[src/rtl/rca_36b_pkg.sv]
// Shared constants for the 36-bit ripple-carry adder.
// Holds the datapath width used by the adder and its users.
package rca_36b_pkg;

    localparam int RCA_WIDTH = 36;

endpackage

[src/rtl/rca_36b_fa_1b.sv]
// One-bit full adder cell used to build the ripple chain.
// Ports: a, b, ci in; s (sum), co (carry out) out.
module fa_1b (
    input  logic a,
    input  logic b,
    input  logic ci,
    output logic s,
    output logic co
);

    logic p;

    // Propagate term is shared by the sum and the carry.
    assign p  = a ^ b;
    assign s  = p ^ ci;
    assign co = (a & b) | (ci & p);

endmodule

[src/rtl/rca_36b.sv]
// Ripple-carry adder with registered outputs, one cycle of latency.
// Ports: clk, rst_n; S/Cout registered result; A, B, Cin operands.
module rca_36b
    import rca_36b_pkg::*;
#(
    parameter int WIDTH = RCA_WIDTH
) (
    input  logic             clk,
    input  logic             rst_n,
    output logic [WIDTH-1:0] S,
    output logic             Cout,
    input  logic [WIDTH-1:0] A,
    input  logic [WIDTH-1:0] B,
    input  logic             Cin
);

    logic [WIDTH:0]   c;
    logic [WIDTH-1:0] s;

    assign c[0] = Cin;

    // One cell per bit; carry ripples bit 0 upward with no lookahead.
    for (genvar i = 0; i < WIDTH; i++) begin : g_chain
        fa_1b u_fa (
            .a  (A[i]),
            .b  (B[i]),
            .ci (c[i]),
            .s  (s[i]),
            .co (c[i+1])
        );
    end

    always_ff @(posedge clk or negedge rst_n) begin
        if (!rst_n) begin
            S    <= '0;
            Cout <= 1'b0;
        end else begin
            S    <= s;
            Cout <= c[WIDTH];
        end
    end

endmodule

[config.mk]
export PLATFORM = ihp-sg13g2
export DESIGN_NAME = rca_36b
export DESIGN_NICKNAME = d
export VERILOG_FILES = /design/src/rtl/rca_36b_pkg.sv /design/src/rtl/rca_36b_fa_1b.sv /design/src/rtl/rca_36b.sv
export SDC_FILE = /design/constraint.sdc
export NUM_CORES = 1
export LEC_CHECK = 0
export ABC_AREA = 1
export CAP_MARGIN = 20
export CORE_ASPECT_RATIO = 1.4
export CORE_UTILIZATION = 40
export CTS_BUF_LIST = sg13g2_buf_16
export CTS_CLUSTER_DIAMETER = 30
export CTS_CLUSTER_SIZE = 7
export DETAILED_ROUTE_END_ITERATION = 7
export DONT_BUFFER_PORTS = 1
export GPL_TIMING_DRIVEN = 1
export PLACE_DENSITY = 0.65
export SLEW_MARGIN = 10
export SYNTH_ARGS = -nofsm -noshare
export SYNTH_HDL_FRONTEND = slang
export SYNTH_SLANG_ARGS = --single-unit
[constraint.sdc]
create_clock -name clk -period 5.6 [get_ports clk]
set_clock_uncertainty 0.2 [all_clocks]
set_input_delay 0.28 -clock clk [delete_from_list [all_inputs] [get_ports clk]]
set_output_delay 0.28 -clock clk [all_outputs]
set_load 0.005 [all_outputs]
**Word level (Yosys, flattened, before mapping)**

Index checks and enable logic that the tools add are counted.

- Logic and storage cells: 182
- Output and inout bits: 37
- Flip-flop bits (word level): 37

- Bitwise operators: 180

Operators with widths:

| cell | number |
|---|---|
| 1-bit bitwise AND | 72 |
| 1-bit XOR | 72 |
| 1-bit OR | 36 |

**Depth between registers and ports, before layout**

Gate-level depths: netlist of run 1.

- Word-level depth: 73
- Gate-level depth with buffers: 72
- Gate-level depth less buffers: 72

**Modules after synthesis**

From an unflattened synthesis of run 1, not the netlist that was laid out.

- Cells, all modules: 433
- Area, all modules: 5013.2 sq um

Modules (own cells, without submodules):

| module | cells each | instances | area an instance (sq um) |
|---|---|---|---|
| fa_1b | 11 | 36 | 88.9 |
| rca_36b | 37 | 1 | 1812.6 |

**Least setup slack after synthesis of run 1**

OpenSTA, ideal clock, no wires.

- Path type: in2reg
- From: input A[0]
- To: register Cout
- Library setup time: 119 ps
- Data arrival time: 3541 ps
- Setup slack: 1740 ps
- Buffers on the path: 0
- Stages on the path: 72
- Path through: nor2_2 -> o21ai_1 -> nand2_1 -> nand2_2 -> nand2_2 -> nand2_2 -> nand2_2 -> nand2_2 -> nand2_2 -> nand2_2 -> nand2_2 -> nand2_2 -> nand2_2 -> nand2_2 -> nand2_2 -> nand2_2 -> nand2_2 -> nand2_2 -> [36 not listed] -> nand2_2 -> nand2_2 -> nand2_2 -> nand2_2 -> nand2_2 -> nand2_2 -> nand2_2 -> nand2_2 -> nand2_2 -> nand2_2 -> nand2_2 -> nand2_2 -> nand2_2 -> nand2_2 -> nand2_2 -> nand2_2 -> nand2_1 -> nand2_2

- Word-level cells in the longest chain between the ends: 73
- Elaborated cells between the ends (all ways): 74
- Classes of those cells: bitwise: 74

Ends and longest elaborated chain:

| what | RTL line | RTL |
|---|---|---|
| from (decl) | rca_36b.sv:12 | `input logic [WIDTH-1:0] A,` |
| 1-bit XOR | rca_36b_fa_1b.sv:14 | `assign p = a ^ b;` |
| 1-bit bitwise AND | rca_36b_fa_1b.sv:16 | `assign co = (a & b) \| (ci & p);` |
| 1-bit OR * | rca_36b_fa_1b.sv:16 |  |
| 1-bit bitwise AND * | rca_36b_fa_1b.sv:16 |  |
| 1-bit OR * | rca_36b_fa_1b.sv:16 |  |
| 1-bit bitwise AND * | rca_36b_fa_1b.sv:16 |  |
| 1-bit OR * | rca_36b_fa_1b.sv:16 |  |
| 1-bit bitwise AND * | rca_36b_fa_1b.sv:16 |  |
| [58 not listed] | -- |  |
| 1-bit OR * | rca_36b_fa_1b.sv:16 |  |
| 1-bit bitwise AND * | rca_36b_fa_1b.sv:16 |  |
| 1-bit OR * | rca_36b_fa_1b.sv:16 |  |
| 1-bit bitwise AND * | rca_36b_fa_1b.sv:16 |  |
| 1-bit OR * | rca_36b_fa_1b.sv:16 |  |
| 1-bit bitwise AND * | rca_36b_fa_1b.sv:16 |  |
| 1-bit OR * | rca_36b_fa_1b.sv:16 |  |
| net g_chain[35].u_fa.co | rca_36b_fa_1b.sv:8 | `output logic co` |
| to (signal assigned) | rca_36b.sv:39 | `Cout <= c[WIDTH];` |
| to (decl) | rca_36b.sv:11 | `output logic Cout,` |

The timed path passes the listed nets; every way through them passes the cells marked *.

**Worst setup path in the final report of run 1**

- From: input A[0]
- To: register S[35]

- Word-level cells in the longest chain between the ends: 72
- Elaborated cells between the ends (all ways): 73
- Classes of those cells: bitwise: 73

Ends and longest elaborated chain:

| what | RTL line | RTL |
|---|---|---|
| 1-bit XOR | rca_36b_fa_1b.sv:14 |  |
| 1-bit bitwise AND | rca_36b_fa_1b.sv:16 |  |
| 1-bit OR * | rca_36b_fa_1b.sv:16 |  |
| 1-bit bitwise AND * | rca_36b_fa_1b.sv:16 |  |
| 1-bit OR * | rca_36b_fa_1b.sv:16 |  |
| 1-bit bitwise AND * | rca_36b_fa_1b.sv:16 |  |
| 1-bit OR * | rca_36b_fa_1b.sv:16 |  |
| 1-bit bitwise AND * | rca_36b_fa_1b.sv:16 |  |
| [57 not listed] | -- |  |
| 1-bit bitwise AND * | rca_36b_fa_1b.sv:16 |  |
| 1-bit OR * | rca_36b_fa_1b.sv:16 |  |
| 1-bit bitwise AND * | rca_36b_fa_1b.sv:16 |  |
| 1-bit OR * | rca_36b_fa_1b.sv:16 |  |
| 1-bit bitwise AND * | rca_36b_fa_1b.sv:16 |  |
| 1-bit OR * | rca_36b_fa_1b.sv:16 |  |
| 1-bit XOR * | rca_36b_fa_1b.sv:15 | `assign s = p ^ ci;` |
| net g_chain[35].u_fa.s | rca_36b_fa_1b.sv:7 | `output logic s,` |
| to (signal assigned) | rca_36b.sv:38 | `S <= s;` |
| to (decl) | rca_36b.sv:10 | `output logic [WIDTH-1:0] S,` |

Marks and branches as above.

==> summary.md, run 1 <==
| Metric | Value |
|---|---|
| Hold Vio Cnt, Final | 0 |
| Worst Tran Pin Value | 0.151 ns |
| FP Rows | 30 |
| Root Buffer | buf_16 |
| Worst slew margin | 0.940 |
| Data arrival, critical path | 3.81 ns |
| Max Clk Rate | 252 MHz |
| Metal4 WL | 0 um |
| Grt ovf | 0 |
| Yosys warns | 1 |
| Initial antenna violation count | 0 |
| Final TNS setup | 0 ns |
| Setup bufs post-CTS | 0 |
| DRT iter0 DRCs | 56 |
| Mapped Avg Cell Area | 17.7 um2 |
| Netlist cell types | 11 |
| Clk slew on worst S/H paths | 0.02 ns |
| DR vias | 1232 |
| Fin area | 0.00434 mm2 |
| Tapcell count | 0 |
| Maxcap violations | 0 |
| GP Congestion | 0.509 |
| Ys flop type | dfrbpq_1 |
| Num ports | 112 |
| Clock sink count | 37 |
| Power Density | 194 mW/mm2 |
| Metal3 wire len | 2320 um |
| Final #Nets | 307 |
| Slowest stage cell, crit path | o21ai_1 |
| Hold Buf Count CTS | 0 |
| DRT Metal2 WL | 4070 um |
| Minimum clock period after layout | 3.97 ns |
| GR Util All Layers | 0.0503 |
| #FFs+latches synth | 37 |
| DIE AREA | 0.0180 mm2 |
| Worst Path Class, Setup | in2reg |
| Post-Synthesis Cells | 221 |
| TritonCTS clock tree | done |
| Vias in the first global route | 1326 |
| Pins Over Slew Limit | 0 |
| Max-fanout violation count | 0 |
| Die X | 119 um |
| I/O Buffers | 0 |
| Setup crit end kind | flip-flop |
| Share of layout cells above drive strength 1 | 0.339 |
| CP Launch Type | input port |
| Synth top area share | 0.463 |
| Cts repair resizes | 0 |
| Seq/Total Area, Yosys | 0.463 |
| Die Ht | 152 um |
| Post-DP HPWL | 5390 um |
| Crit path top cell by count | nand2_2 |
| Placed cell area | 0.00391 mm2 |
| Largest net degree at the start of global routing | 38 |
| Synth area leader | dfrbpq_1 |
| WL final | 6390 um |
| Antenna diodes | 0 |
| P_leak | 352 nW |
| Area contributors post-synth | dfrbpq_1, xor2_1, nand2_2, nand2_1, xnor2_1 |
| Finish-stage setup viols | 0 |
| Via density | 5.29 |
| Most frequent cell after synthesis | xor2_1 |
| Pre-antenna DRT Iters | 4 |
| CP max stage delay | 0.09 ns |
| WL/cell | 27.4 um |
| Clock Path Buffers | 2 |
| Global-route wire length before repair | 9350 um |
| RSZ-0062 raised after global routing | false |
| Top layer in use | Metal3 |
| Core ar. | 0.00942 mm2 |
| Worst vdd ir | 1.94 mV |
| Crit-path max FO | 2 |
| Initial Util | 0.416 |
| Htree depth | 3 |
| Hold WC Path Type | in2async |
| Cell area after synthesis | 0.00391 mm2 |
| Critical Path RT | 5.44 ns |
| Num CTS Buffers | 9 |
| Antenna-violating nets left | 0 |
| Outcome | complete, no violations |
| Most instantiated cells after synthesis | xor2_1, nand2_2, nand2_1 |
| Final worst-path cycle share | 0.709 |
| Area Overhead vs Synth | 10.8% |
| Drt drc | 0 |
| Synth Net Count | 296 |
-- stage by stage --
step                      worst slack, ns  utilization  hold WS, ns  power (W)  cells
after floorplan                      1.74            -        0.177   0.000506    221
after global placement               1.48        0.416        0.187   0.000523    221
after detailed placement             1.42        0.416        0.191   0.000524    221
after CTS                            1.58        0.461       0.0146   0.000851    233
after global routing                 1.26        0.461       0.0158   0.000874    233
final                                1.63        0.461       0.0189   0.000840    233
-- logic make-up (layout without fill, tap and decap cells) --
logic type	count (synthesis)	count (layout)	share of synthesized area
AND/OR/NAND/NOR	111	111	0.271
XOR/XNOR	70	70	0.260
flip-flops	37	37	0.463
buffers and inverters	2	14	0.00417
AO/OA/AOI/OAI	1	1	0.00232
-- path summary, 6_finish.rpt --
kind | startpoint | endpoint | slack, ns | cells after the start
min in group clk | Cin | S[0] | 0.03 | 2
worst max-delay path | A[0] | S[35] | 1.63 | 72
max in group asynchronous | rst_n | S[25] | 5.15 | 0
worst min-delay path | rst_n | S[0] | 0.02 | 0
-- where the power goes --
part	total [W]	switching, W	internal (W)
registers	0.000439	0.0000172	0.000422
logic	0.0000781	0.0000387	0.0000393
clock network	0.000323	0.0000881	0.000235
-- final cells by class --
| type | instances | area (um2) |
|---|---|---|
| clock buffers | 9 | 408 |
| clock inverters | 3 | 16.3 |
| fillers | 541 | 5080 |
| inverters | 2 | 16.3 |
| multi-input cells | 182 | 2080 |
| flip-flops and latches | 37 | 1810 |
-- registers in the layout, summed over array words and instances (netlist names) --
register  count
Cout          1
S            36
-- routing by layer --
layer | vias up | track usage
Metal2 | 504 | 0.143
Metal4 | 0 | 0
Metal3 | 0 | 0.0671
Metal1 | 728 | -
Metal5 | - | 0
-- layout by cell type (no fill, tap or decap) --
master / synthesis / layout
dfrbpq_1: 37 / 37
inv_1: 1 / 4
xnor2_1: 1 / 1
o21ai_1: 1 / 1
nand3_1: 1 / 1
buf_16: 0 / 9
nor2b_1: 1 / 1
nor2_2: 1 / 1
xor2_1: 69 / 69
nand2_1: 40 / 40
nand2_2: 68 / 68
inv_4: 1 / 1
-- worst max-delay path: cells and delay by family --
family | cells | cell delay, ns
AND/OR/NAND/NOR | 71 | 3.55
AO/OA/AOI/OAI | 1 | 0.09
(Power assumes the default switching activity.)
==> inputs of run 2 (changes only) <==
clock period = 3.7 ns   (was 5.6 ns; I/O delays follow)
==> run 2 against run 1 <==
  * The flow now finishes with violations (setup timing)
  * Final cell count up 33%
  * Clock power is 51% higher
  * Sequential cell count unchanged
  * Non-clock buffer count is 76 higher
  * Setup slack worse by 1.6 ns
  * Critical path depth is 2 lower
  * Die area is the same
  * Via count up 21%
  * Final area increased by 19%
  * Count of clock-buffer cells in the layout stayed put
  * Critical endpoint is now S[34]
  * Largest power group unchanged
==> summary.md, run 2 (synthesis gave the netlist of run 1 again) <==
| Metric | Value |
|---|---|
| Outcome | finished with violations (was complete, no violations) |
| Violated checks | setup timing |
| Vias in the first global route | 1500 (was 1326) |
| WL/cell | 25.2 um (was 27.4 um) |
| P_sw | 0.000237 W (was 0.000144 W) |
| Htree depth | 3 (unchanged) |
| Global-route wire length before repair | 11100 um (was 9350 um) |
| Antenna diodes | 0 (unchanged) |
| Power Density | 258 mW/mm2 (was 194 mW/mm2) |
| Sequential power share | 0.501 (was 0.523) |
| Drt drc | 0 (unchanged) |
| Top Family by Delay on Critical Path | simple AND/OR/NAND/NOR gates (unchanged) |
| Metal4 WL | 52 um (was 0 um) |
| Max-fanout violation count | 0 (unchanged) |
| P_leak | 310 nW (was 352 nW) |
| Grt ovf | 0 (unchanged) |
| TritonCTS clock tree | done (unchanged) |
| Pins Over Slew Limit | 0 (unchanged) |
| Crit-path max FO | 2 (unchanged) |
| Final worst-path cycle share | 1.00 |
| WL final | 7790 um (was 6390 um) |
| Root Buffer | buf_16 (unchanged) |
| GR Util All Layers | 0.0591 (was 0.0503) |
| Maxcap violations | 0 (unchanged) |
| Finish-stage setup viols | 3 (was 0) |
| CP Launch Type | input port (unchanged) |
| Top flop regs | S x36, Cout x1 (unchanged) |
| Share of layout cells above drive strength 1 | 0.256 (was 0.339) |
| Metal3 wire len | 2560 um (was 2320 um) |
| Commonest non-fill, non-tap cell in the layout | xor2_1 (unchanged) |
| Largest register FFs | 36 (unchanged) |
| Core ar. | 0.00942 mm2 (unchanged) |
| I/O Buffers | 0 (unchanged) |
| Final WS setup | -0.0122 ns (was 1.63 ns) |
| Fillers | 515 (was 541) |
| Data arrival, critical path | 3.54 ns (was 3.81 ns) |
| Tapcell count | 0 (unchanged) |
| Max Clk Rate | 269 MHz |
| Setup crit end kind | flip-flop (unchanged) |
| Num CTS Buffers | 9 (unchanged) |
| GP Congestion | 0.510 (was 0.509) |
| Comb pwr share | 0.132 (was 0.093) |
| CP max stage delay | 0.09 ns (about the same) |
| DR vias | 1486 (was 1232) |
| Hold Vio Cnt, Final | 0 (unchanged) |
| Power Internal | 0.00109 W (was 0.000696 W) |
| Pre-antenna DRT Iters | 4 (unchanged) |
| Switching share of power | 0.178 (was 0.171) |
| Via density | 4.81 (was 5.29) |
| Slowest stage cell, crit path | xor2_1 (was o21ai_1) |
| Worst slew margin | 0.906 (was 0.940) |
| DIE AREA | 0.0180 mm2 (unchanged) |
| Critical path buffer and inverter count | 1 (was 0) |
| Clk slew on worst S/H paths | 0.02 ns (about the same) |
| Final #Nets | 383 (was 307) |
| Crit path launch | A[0] (unchanged) |
| Worst Path Class, Setup | in2reg (unchanged) |
| DRT Metal2 WL | 5180 um (was 4070 um) |
| Num ports | 112 (unchanged) |
| Die Ht | 152 um (unchanged) |
| Hold WC Path Type | in2reg (was in2async) |
| Final Power | 0.00133 W (was 0.000840 W) |
| DRT iter0 DRCs | 52 (was 56) |
| Crit path top cell by count | nand2_2 (unchanged) |
| Utilization after layout | 0.547 (was 0.461) |
| Antenna-violating nets left | 0 (unchanged) |
| Clock Path Buffers | 2 (unchanged) |
| Worst vdd ir | 1.43 mV (was 1.94 mV) |
| FP Rows | 30 (unchanged) |
| Minimum clock period after layout | 3.71 ns |
| Final TNS setup | -0.0227 ns (was 0 ns) |
| Initial Util | 0.416 (unchanged) |
| RSZ-0062 raised after global routing | true (was false) |
| Clock sink count | 37 (unchanged) |
| Area Overhead vs Synth | 31.7% (was 10.8%) |
| Commonest cells after routing, fill and taps aside | xor2_1, nand2_2, buf_1, nand2_1, dfrbpq_1 (was xor2_1, nand2_2, nand2_1, dfrbpq_1, buf_16) |
| Clock Power Share | 0.367 (was 0.384) |
| Biggest register | S (unchanged) |
| Worst Tran Pin Value | 0.236 ns (was 0.151 ns) |
| Critical Path RT | 3.53 ns (was 5.44 ns) |
| Initial antenna violation count | 0 (unchanged) |
| Worst Hold Launch | A[33] |
| Cts repair resizes | 0 (unchanged) |
| Largest net degree at the start of global routing | 38 (unchanged) |
| Die X | 119 um (unchanged) |
| Post-DP HPWL | 5580 um (was 5390 um) |
| Hold Worst Slack | 0.00815 ns (was 0.0189 ns) |
## run 2: cell types whose count changed in the layout (fill, tap and decap cells not counted), sizes merged
cell / change
buf: +47
dlygate4sd3: +29
## run 2: layout make-up
class / instances / area (um2) / share of cell area
Clock buffer: 9 / 408 / 0.0792
Clock inverter: 3 / 16.3 / 0.00317
Inverter: 2 / 16.3 / 0.00317
Multi-Input combinational cell: 182 / 2080 / 0.405
Sequential cell: 37 / 1810 / 0.352
Timing Repair Buffer: 76 / 815 / 0.158
## run 2: what timing repair did
item	in CTS	in global routing
setup buffers	3	16
pin swaps	0	1
hold endpoints to repair	55	1
hold buffers	28	1
setup endpoints to repair	3	7
## run 2: layer usage
layer   vias up  share of wire  global-route usage
Metal3       14           0.33              0.0703
Metal4        0         0.0067                   0
Metal5        -              0                   0
Metal1      876              -                   -
Metal2      596           0.66               0.179
## run 2: power groups by stage
| stage | Sequential, W | Combinational, W | Clock [W] |
|---|---|---|---|
| finish | 0.000666 | 0.000176 | 0.000488 |
| detailed placement | 0.000673 | 0.000132 | 0 |
| global route | 0.000675 | 0.000194 | 0.000515 |
| floorplan | 0.000657 | 0.000108 | 0 |
| global placement | 0.000674 | 0.000128 | 0 |
| CTS | 0.000671 | 0.000166 | 0.000498 |
## run 2: per-stage QoR
step	area (um2)	setup WS (ns)	std cells
floorplan	3910	-0.0646	221
global placement	4120	-0.119	249
detailed placement	4120	-0.179	249
CTS	5020	0.00621	292
global route	5150	-0.362	309
finish	5150	-0.0122	309
## run 2: final timing paths
path	end	slack [ns]	depth (start not counted)
max in group asynchronous	S[29]	2.29	4
setup / recovery	S[34]	-0.01	70
min in group asynchronous	S[30]	0.43	2
hold / removal	S[33]	0.008	2
==> inputs of run 3 (changes only) <==
CORE_ASPECT_RATIO = 0.6   (was 1.4)
CTS_BUF_LIST = sg13g2_buf_8   (was sg13g2_buf_16)
==> run 3 against run 2 <==
  * The flow still finishes with violations (setup timing)
  * Setup slack got worse by 0.028 ns
  * Non-clock buffer count increased by 46
  * Via count increased by 18%
  * Final cell count increased by 15%
  * Sequential power about the same
  * Hold slack got worse by 0.0011 ns
  * Combinational power rose by 27%
  * Critical path type unchanged
  * Largest cell class unchanged
  * Largest power group unchanged
==> summary.md, run 3 (synthesis gave the netlist of run 1 again) <==
| Metric | Value |
|---|---|
| Outcome | finished with violations (unchanged) |
| Violated checks | setup timing (unchanged) |
| Die X | 163 um (was 119 um) |
| Maxcap violations | 0 (unchanged) |
| RSZ-0062 raised after global routing | true (unchanged) |
| Commonest non-fill, non-tap cell in the layout | nand2_2 (was xor2_1) |
| Antenna-violating nets left | 0 (unchanged) |
| Post-DP HPWL | 6090 um (was 5580 um) |
| Slowest stage cell, crit path | dlygate4sd3_1 (was xor2_1) |
| Pins Over Slew Limit | 0 (unchanged) |
| Initial Util | 0.428 (was 0.416) |
| Minimum clock period after layout | 3.74 ns (was 3.71 ns) |
| Power Density | 209 mW/mm2 (was 258 mW/mm2) |
| WHS Endpoint | S[29] (was S[33]) |
| Clock sink count | 37 (unchanged) |
| Finish-stage setup viols | 3 (unchanged) |
| DR vias | 1757 (was 1486) |
| WL final | 9080 um (was 7790 um) |
| Grt ovf | 0 (unchanged) |
| Final #Nets | 429 (was 383) |
| GP Congestion | 0.541 (was 0.510) |
| CP max stage delay | 0.37 ns (was 0.09 ns) |
| GR Util All Layers | 0.0675 (was 0.0591) |
| CP Launch Type | input port (unchanged) |
| Crit path top cell by count | nand2_2 (unchanged) |
| Worst vdd ir | 2.90 mV (was 1.43 mV) |
| Clk slew on worst S/H paths | 0.03 ns (was 0.02 ns) |
| Via density | 4.95 (was 4.81) |
| Top flop regs | S x36, Cout x1 (unchanged) |
| Worst slew margin | 0.909 (was 0.906) |
| Max-fanout violation count | 0 (unchanged) |
| Fin area | 0.00564 mm2 (was 0.00515 mm2) |
| Data arrival, critical path | 3.60 ns (was 3.54 ns) |
| Pre-antenna DRT Iters | 4 (unchanged) |
| Critical Path RT | 3.56 ns (was 3.53 ns) |
| Hold WC Path Type | in2reg (unchanged) |
| Share of layout cells above drive strength 1 | 0.231 (was 0.256) |
| Hold Worst Slack | 0.00706 ns (was 0.00815 ns) |
| Clock Path Buffers | 2 (unchanged) |
| Crit-path max FO | 2 (unchanged) |
| Tapcell count | 0 (unchanged) |
| FP Rows | 19 (was 30) |
| Root Buffer | buf_8 (was buf_16) |
| Core ar. | 0.00914 mm2 (was 0.00942 mm2) |
| Global-route wire length before repair | 13100 um (was 11100 um) |
| Placed cell area | 0.00415 mm2 (was 0.00412 mm2) |
| Largest net degree at the start of global routing | 38 (unchanged) |
| Antenna diodes | 0 (unchanged) |
| Worst Path Class, Setup | in2reg (unchanged) |
| Worst Tran Pin Value | 0.228 ns (was 0.236 ns) |
| Num CTS Buffers | 9 (unchanged) |
| Commonest cells after routing, fill and taps aside | nand2_2, xor2_1, dlygate4sd3_1, buf_1 (was xor2_1, nand2_2, buf_1, nand2_1, dfrbpq_1) |
| TritonCTS clock tree | done (unchanged) |
| DIE AREA | 0.0182 mm2 (was 0.0180 mm2) |
| Num ports | 112 (unchanged) |
| Die Ht | 112 um (was 152 um) |
| I/O Buffers | 0 (unchanged) |
| Final WS setup | -0.0399 ns (was -0.0122 ns) |
| Max Clk Rate | 267 MHz (was 269 MHz) |
| Htree depth | 3 (unchanged) |
| Initial antenna violation count | 0 (unchanged) |
| DRT iter0 DRCs | 39 (was 52) |
| Vias in the first global route | 1779 (was 1500) |
| Hold Vio Cnt, Final | 0 (unchanged) |
| Biggest register | S (unchanged) |
| Drt drc | 0 (unchanged) |
| Final worst-path cycle share | 1.01 (was 1.00) |
| Worst Hold Launch | A[29] (was A[33]) |
| Area Overhead vs Synth | 44.0% (was 31.7%) |
| P_leak | 273 nW (was 310 nW) |
| Largest register FFs | 36 (unchanged) |
| WHS Path Cells | 2 (unchanged) |
| WL/cell | 25.6 um (was 25.2 um) |
| Setup crit end kind | flip-flop (unchanged) |
run 3: worst max path at each step:
stage | from | to | slack (ns) | cells after the start
3_3_place_gp | A[0] | Cout | -0.10 | 72
2_1_floorplan | A[0] | Cout | -0.06 | 72
6_report | B[5] | Cout | -0.04 | 64
5_1_grt | A[0] | Cout | -0.35 | 72
4_1_cts | B[5] | S[35] | 0.04 | 64
3_5_place_dp | A[0] | S[35] | -0.21 | 72
run 3: worst max-delay path: cells and delay by family:
| kind | cells | cell delay, ns |
|---|---|---|
| xor gates and xnor gates | 1 | 0.13 |
| buffers and inverters | 1 | 0.37 |
| and+or+nand+nor | 62 | 2.96 |
run 3: cell type report:
class | instances | area [um2]
Fill cell | 452 | 3500
Timing Repair Buffer | 122 | 1480
Sequential cell | 37 | 1810
Clock inverter | 3 | 16.3
Inverter | 2 | 16.3
Clock buffer | 9 | 212
Multi-Input combinational cell | 182 | 2100
run 3: what timing repair did:
action / in CTS / in global routing
setup endpoints to repair: 3 / 6
cloned: 0 / 0
setup buffers: 5 / 14
pin swaps: 1 / 2
endpoints found under the hold margin: 71 / 0
resized for setup: 0 / 3
hold buffers: 66 / 0
run 3: through the flow:
step | setup slack, ns | utilization | total power [W] | setup TNS, ns | std cells
after detailed placement | -0.207 | 0.454 | 0.000809 | -0.713 | 253
after global placement | -0.103 | 0.454 | 0.000806 | -0.292 | 253
after global routing | -0.352 | 0.617 | 0.00123 | -1.31 | 355
after floorplan | -0.0646 | - | 0.000765 | -0.123 | 221
final | -0.0399 | 0.617 | 0.00118 | -0.103 | 355
after CTS | 0.0409 | 0.601 | 0.00118 | 0 | 336
run 3: power by group:
| group | internal, W | switching (W) |
|---|---|---|
| Sequential | 0.000638 | 0.0000277 |
| Combinational | 0.000135 | 0.0000872 |
| Clock | 0.000181 | 0.000108 |
run 3: routing by layer:
metal	wire, um	track usage	part of all wire
Metal4	56	0	0.0062
Metal3	4150	0.109	0.46
Metal5	0	0	0
Metal2	4880	0.168	0.54
